===== src/rtl/btn_evt_pkg.sv =====
// btn_evt_pkg
// Shared definitions for the button event generator:
//   - state_t      : FSM state encoding (IDLE, PRESSED, HELD)
//   - LONG_CNT_DEF : default hold cycles from press to long-press event
//   - REPEAT_CNT_DEF : default cycles between auto-repeat events
//   - cnt_width()  : width of the hold counter for a given pair of thresholds
package btn_evt_pkg;

  typedef enum logic [1:0] {
    IDLE    = 2'd0,
    PRESSED = 2'd1,
    HELD    = 2'd2
  } state_t;

  localparam int LONG_CNT_DEF   = 50_000_000;
  localparam int REPEAT_CNT_DEF = 10_000_000;

  // The counter only ever holds values 0 .. max(long,repeat)-1, so
  // $clog2 of the larger threshold is enough; never narrower than 1 bit.
  function automatic int cnt_width(input int long_cnt, input int repeat_cnt);
    int max_cnt;
    int width;
    max_cnt = (long_cnt > repeat_cnt) ? long_cnt : repeat_cnt;
    if (max_cnt <= 2) begin
      width = 1;
    end else begin
      width = $clog2(max_cnt);
    end
    return width;
  endfunction

endpackage


===== src/rtl/btn_event_gen.sv =====
// btn_event_gen
// Turns the debounced level of one button into single-cycle event pulses.
//
// Ports:
//   clk           in  system clock
//   reset         in  synchronous, active-high reset
//   btn_level     in  debounced button level, synchronous to clk
//   enable        in  event generation enable; low forces IDLE
//   press_pulse   out one cycle on a qualified rising edge
//   release_pulse out one cycle on release from PRESSED or HELD
//   short_pulse   out one cycle on release before the long threshold
//   long_pulse    out one cycle when the long threshold is reached
//   repeat_pulse  out one cycle every REPEAT_CNT cycles while HELD
//   held          out high while the FSM is in HELD
//
// Parameters:
//   LONG_CNT   hold cycles from press to long_pulse (>= 2)
//   REPEAT_CNT cycles between repeat_pulse events while held (>= 1)
//   CNT_W      hold counter width
module btn_event_gen
  import btn_evt_pkg::*;
#(
  parameter int LONG_CNT   = LONG_CNT_DEF,
  parameter int REPEAT_CNT = REPEAT_CNT_DEF,
  parameter int CNT_W      = cnt_width(LONG_CNT, REPEAT_CNT)
) (
  input  logic clk,
  input  logic reset,
  input  logic btn_level,
  input  logic enable,
  output logic press_pulse,
  output logic release_pulse,
  output logic short_pulse,
  output logic long_pulse,
  output logic repeat_pulse,
  output logic held
);

  localparam logic [CNT_W-1:0] LONG_LAST   = CNT_W'(LONG_CNT - 1);
  localparam logic [CNT_W-1:0] REPEAT_LAST = CNT_W'(REPEAT_CNT - 1);
  localparam logic [CNT_W-1:0] CNT_ZERO    = '0;
  localparam logic [CNT_W-1:0] CNT_ONE     = CNT_W'(1);

  state_t           state_r;
  logic [CNT_W-1:0] cnt_r;
  logic             prev_r;

  // Event FSM with its single hold counter and registered pulse outputs.
  always_ff @(posedge clk) begin
    if (reset) begin
      state_r       <= IDLE;
      cnt_r         <= CNT_ZERO;
      // Starting at 1 means a button already down when reset lifts
      // must be seen low before a press can be qualified.
      prev_r        <= 1'b1;
      press_pulse   <= 1'b0;
      release_pulse <= 1'b0;
      short_pulse   <= 1'b0;
      long_pulse    <= 1'b0;
      repeat_pulse  <= 1'b0;
      held          <= 1'b0;
    end else begin
      // prev tracks the input even while disabled, so re-enabling with the
      // button down does not fabricate a rising edge.
      prev_r        <= btn_level;
      press_pulse   <= 1'b0;
      release_pulse <= 1'b0;
      short_pulse   <= 1'b0;
      long_pulse    <= 1'b0;
      repeat_pulse  <= 1'b0;

      if (!enable) begin
        state_r <= IDLE;
        cnt_r   <= CNT_ZERO;
        held    <= 1'b0;
      end else begin
        case (state_r)
          IDLE: begin
            held <= 1'b0;
            if (btn_level && !prev_r) begin
              press_pulse <= 1'b1;
              cnt_r       <= CNT_ZERO;
              state_r     <= PRESSED;
            end else begin
              state_r     <= IDLE;
            end
          end

          PRESSED: begin
            // Release is tested first so it wins over the long threshold.
            if (!btn_level) begin
              release_pulse <= 1'b1;
              short_pulse   <= 1'b1;
              cnt_r         <= CNT_ZERO;
              held          <= 1'b0;
              state_r       <= IDLE;
            end else if (cnt_r == LONG_LAST) begin
              long_pulse    <= 1'b1;
              cnt_r         <= CNT_ZERO;
              held          <= 1'b1;
              state_r       <= HELD;
            end else begin
              cnt_r         <= cnt_r + CNT_ONE;
              held          <= 1'b0;
            end
          end

          HELD: begin
            // Release wins over a coinciding repeat threshold.
            if (!btn_level) begin
              release_pulse <= 1'b1;
              cnt_r         <= CNT_ZERO;
              held          <= 1'b0;
              state_r       <= IDLE;
            end else if (cnt_r == REPEAT_LAST) begin
              repeat_pulse  <= 1'b1;
              cnt_r         <= CNT_ZERO;
              held          <= 1'b1;
            end else begin
              cnt_r         <= cnt_r + CNT_ONE;
              held          <= 1'b1;
            end
          end

          default: begin
            state_r <= IDLE;
            cnt_r   <= CNT_ZERO;
            held    <= 1'b0;
          end
        endcase
      end
    end
  end

endmodule

===== config.mk =====
export PLATFORM = ihp-sg13g2
export DESIGN_NAME = btn_event_gen
export DESIGN_NICKNAME = d
export VERILOG_FILES = /design/src/rtl/btn_evt_pkg.sv /design/src/rtl/btn_event_gen.sv
export SDC_FILE = /design/constraint.sdc
export NUM_CORES = 1
export LEC_CHECK = 0
export ABC_AREA = 1
export ABC_CLOCK_PERIOD_IN_PS = 2900
export BUFFER_PORTS_ARGS = -buffer_cell sg13g2_buf_2
export CAP_MARGIN = 30
export CORE_MARGIN = 30
export CORE_UTILIZATION = 60
export CTS_CLUSTER_SIZE = 5
export DETAILED_ROUTE_END_ITERATION = 7
export GPL_ROUTABILITY_DRIVEN = 0
export MAX_ROUTING_LAYER = Metal4
export PLACE_DENSITY = 0.82
export SLEW_MARGIN = 20
export SYNTH_ARGS = -nofsm -noshare
export SYNTH_HDL_FRONTEND = slang
export SYNTH_SLANG_ARGS = --single-unit

===== constraint.sdc =====
create_clock -name clk -period 2.9 [get_ports clk]
set_input_delay 0.29 -clock clk [delete_from_list [all_inputs] [get_ports clk]]
set_output_delay 0.29 -clock clk [all_outputs]
set_load 0.01 [all_outputs]

* After elaboration in Yosys (flattened, before gate mapping)
Cells that the tools add are included.
** Word-level totals
- Register bits :: 35
- Bits of input ports :: 4
- Output and inout port bits :: 6
** Operators by class
- Add/sub/neg operators :: 1
- Equal/unequal tests :: 7
- Muxes and demuxes :: 18
- Bitwise operators :: 6
- Reduce and logical (&&, ||, !) cells :: 10
** Operators with widths (number)
- $mux 26 :: 5
- $pmux 26 s3 :: 1
- $add 26x1->26 const B :: 1
- $eq 26x24->1 const B :: 1
- $eq 26x26->1 const B :: 1
- $reduce_or 3->1 :: 3
- $mux 1 :: 7
- $mux 2 :: 3
- $not 1->1 :: 6
- $pmux 2 s3 :: 1
- $ne 2x2->1 const B :: 2
- $reduce_or 2->1 :: 2
- $reduce_or 4->1 :: 1
- $ne 3x3->1 const B :: 1
- $eq 2x1->1 const B :: 1
- $eq 2x2->1 const B :: 1
- $logic_not 2->1 :: 1
- $pmux 1 s2 :: 1
- $reduce_and 2->1 :: 1
- $logic_and 1x1->1 :: 1
- $logic_not 1->1 :: 1

* Logic depth before layout (Yosys ltp)
- Depth after elaboration :: 4
- Depth in mapped cells :: 11
- Gate-level depth less buffers :: 11

* Least setup slack after synthesis
OpenSTA, ideal clock, no wires.
- Path kind :: in2reg
- Start :: in btn_level
- End :: reg cnt_r[25]
- Setup time :: 0.121 ns
- Arrival time :: 1.112 ns
- Path slack :: 1.668 ns
- Cell stages on the path :: 9
- Buffers on the path :: 0
- Cells stage by stage :: inv_1 nor2_1 nor2_1 nor2_1 nand4_1 nor3_2 nand2_1 nand2b_1 nor2b_1
** On the way
- Longest elaborated chain between the ends :: 2
** RTL lines
- start, declared :: RTL line btn_event_gen.sv:29 : input logic btn_level,
- $mux 26 (tied with other cells) :: RTL line btn_event_gen.sv:110 : if (!btn_level) begin
- $pmux 26 s3 or $ne 2x2->1 (tied branches)
- end signal, assigned :: RTL line btn_event_gen.sv:103 : cnt_r <= cnt_r + CNT_ONE;
- end signal, assigned :: RTL line btn_event_gen.sv:120 : cnt_r <= cnt_r + CNT_ONE;
- end, declared :: RTL line btn_event_gen.sv:45 : logic [CNT_W-1:0] cnt_r;
Several ways; a longest one is shown, not always the timed one.
A chain may end at the register's enable or synchronous reset.

* Worst setup path in the final report
- Start :: reg cnt_r[5]
- End :: reg cnt_r[24]
** On the way
- Longest elaborated chain between the ends :: 4
** RTL lines
- $add 26x1->26 (tied with other cells) :: RTL line btn_event_gen.sv:103, btn_event_gen.sv:120
- $mux 26 (on tied branches) :: RTL line btn_event_gen.sv:115, btn_event_gen.sv:97
- $mux 26 (on tied branches) :: RTL line btn_event_gen.sv:110, btn_event_gen.sv:91
- $pmux 26 s3 (*) :: RTL line btn_event_gen.sv:77 : case (state_r)
Every way passes the cells marked *; elsewhere a longest branch is shown, timed or not.

==> results.py <==
metrics = {
    "status": {
        "status": "finished clean",
    },
    "logic_synthesis": {
        "ys_seq_elements": 35,
        "syn_inst": 218,
        "ys.flop_type": "dfrbpq_1",
        "yosysSeqAreaShare": 0.534,
        "yosysTopAreaCellShare": 0.534,
        "yosysWarningCount": 1,
        "synth_cell_types": 24,
        "yosysMostFrequentCell": "nand2_1",
        "synth.area.top_cells": "dfrbpq_1, nand2_1, nor2_1, inv_1, nor3_1",
        "netlist_area_um2": 3210,
        "yosys.area.top_type": "dfrbpq_1",
        "avgSynthCellArea_um2": 14.7,
        "netlist_top_cells_count": "nand2_1, dfrbpq_1, nor2_1",
    },
    "clock_tree": {
        "cts-root-buf": "buf_4",
        "cts_max_path_buffers": 2,
        "cts_made_buffers": 9,
        "numClockSinks": 35,
        "clk_pin_slew_worst_paths_ns": 0.04,
        "post_cts_resized": 0,
        "cts_tree": "done",
        "cts_max_level": 3,
        "cts_setup_buffers": 0,
        "insertion_delay_ns": 0.22,
        "ctsHoldBuffers": 0,
    },
    "placement": {
        "io_buffers": 9,
        "place_ws_ns": 1.42,
        "dp_hpwl_um": 3830,
    },
    "setup_path": {
        "critPathLaunchType": "register",
        "crit_fanout": 5,
        "cp.required_ns": 2.98,
        "crit_arrival_ns": 1.57,
        "crit_type": "register to register",
        "cp-end-kind": "register",
    },
    "die": {
        "die_w_um": 133,
        "row_count": 19,
        "fp.coreArea_um2": 5210,
        "die-area_um2": 17700,
        "start_util": 0.617,
        "io_pins": 10,
        "tap_cells": 0,
        "fp.dieH_um": 133,
    },
    "sta": {
        "max_slew.worst_pin.slew_ns": 0.310,
        "setup_ws_ns": 1.40,
        "tns_ns": 0,
        "period_minus_slack_ns": 1.50,
        "period_share": 0.516,
        "report.final.slew_viol_count": 0,
        "rsz0062_at_grt": "false",
        "hold_viol": 0,
        "max_clock_freq_ghz": 0.668,
        "finalClockSkew_ns": 0.00738,
        "drv_fanout": 0,
        "setup_viol": 0,
        "slew_headroom": 0.876,
    },
    "route": {
        "vias": 1464,
        "dr.pass1.iters": 4,
        "highest_layer": "Metal4",
        "routed_wl_um": 4710,
        "dr_wl_metal3_um": 1840,
        "ant_nets": 0,
        "wl_per_cell_um": 16.9,
        "avgViaCountPerCell": 5.27,
        "wl_metal4_um": 245,
        "metal2Wirelength_um": 2620,
        "drc": 0,
        "first_iter_violations": 36,
    },
    "grt": {
        "grt_max_degree": 9,
        "antenna_found_initial": 0,
        "track_usage": 0.0559,
        "grt_pass1_wl_um": 8030,
        "first_global_vias": 1457,
        "grt_overflow": 0,
    },
    "final_layout": {
        "nNetsFinal": 279,
        "area_growth_pct": 15.8,
        "num_antenna_cells": 0,
        "drive_above_1_share": 0.0863,
    },
    "power": {
        "power.density_nw_per_um2": 242,
        "leakagePower_nw": 103,
        "vdd_drop_max_uv": 1670,
    },
    "hold_path": {
        "hp-class": "input pin to register",
    },
    "run": {
        "cap_violations": 0,
    },
}
state kept, by name, indices dropped and copies added, names as in the netlist:
register / flops
cnt_r: 26
prev_r: 1
release_pulse: 1
long_pulse: 1
held: 1
short_pulse: 1
repeat_pulse: 1
state_r: 2
press_pulse: 1
logic make-up after synthesis:
kind of cell | after synthesis | share of synthesized area
DFF | 35 | 0.534
and+or+nand+nor | 126 | 0.330
AOI/OAI and AO/OA | 20 | 0.0587
buffers and inverters | 31 | 0.0531
xor gates and xnor gates | 5 | 0.0226
other | 1 | 0.00226
power breakdown:
| part | switching [mW] | internal [mW] |
|---|---|---|
| combinational | 0.0161 | 0.00537 |
| clock | 0.108 | 0.119 |
| sequential | 0.000524 | 0.653 |
| total | 0.125 | 0.777 |
layout by cell type, fill, tap and decap left out, drive strengths merged:
cell type / Yosys / routed
a21oi: 12 / 12
a221oi: 1 / 1
a22oi: 1 / 1
and3: 1 / 1
buf: 1 / 22
dfrbpq: 35 / 35
inv: 30 / 35
nand2: 38 / 38
nand2b: 6 / 6
nand3: 10 / 10
nand3b: 1 / 1
nand4: 3 / 3
nor2: 36 / 36
nor2b: 10 / 10
nor3: 16 / 16
nor4: 5 / 5
o21ai: 6 / 6
tiehi: 1 / 35
xnor2: 4 / 4
xor2: 1 / 1
cell type report:
type / instances / area, um^2
Tie cell: 35 / 254
Clock buffer: 9 / 131
Clock inverter: 5 / 27.2
Multi-Input combinational cell: 151 / 1320
Fill cell: 262 / 1480
Sequential cell: 35 / 1710
Inverter: 30 / 163
Timing Repair Buffer: 13 / 111
worst paths after layout:
path	start	endpoint	slack (ns)	cells past startpoint
max	cnt_r[5]	cnt_r[24]	1.40	8
min	btn_level	release_pulse	0.23	2
max reg2reg	cnt_r[5]	cnt_r[24]	1.40	8
min reg2reg	prev_r	press_pulse	0.27	1
through the flow:
step           hold WS, ns  area [um^2]  std cells  power, mW   util
2_1_floorplan        0.247         3460        252      0.675      -
3_3_place_gp         0.262         3560        264      0.681  0.685
3_5_place_dp         0.260         3560        264      0.681  0.685
4_1_cts              0.217         3720        278      0.910  0.715
5_1_grt              0.213         3720        278      0.934  0.715
6_report             0.230         3720        278      0.902  0.715
critical path, cell delays in order, from the launching register on:
cell and delay [ns]:
dfrbpq_1 0.22, nand2_2 0.08, nor2_2 0.06, nand3_1 0.09
nor3_2 0.15, nand4_1 0.32, nor2b_1 0.22, a21oi_1 0.11
nor3_1 0.10
routing by layer:
layer | GRT usage | vias to the layer above
Metal5 | - | -
Metal3 | 0.0567 | 43
Metal4 | 0.00130 | 0
Metal2 | 0.109 | 613
Metal1 | - | 808
Power figures use the tool's default switching activity.
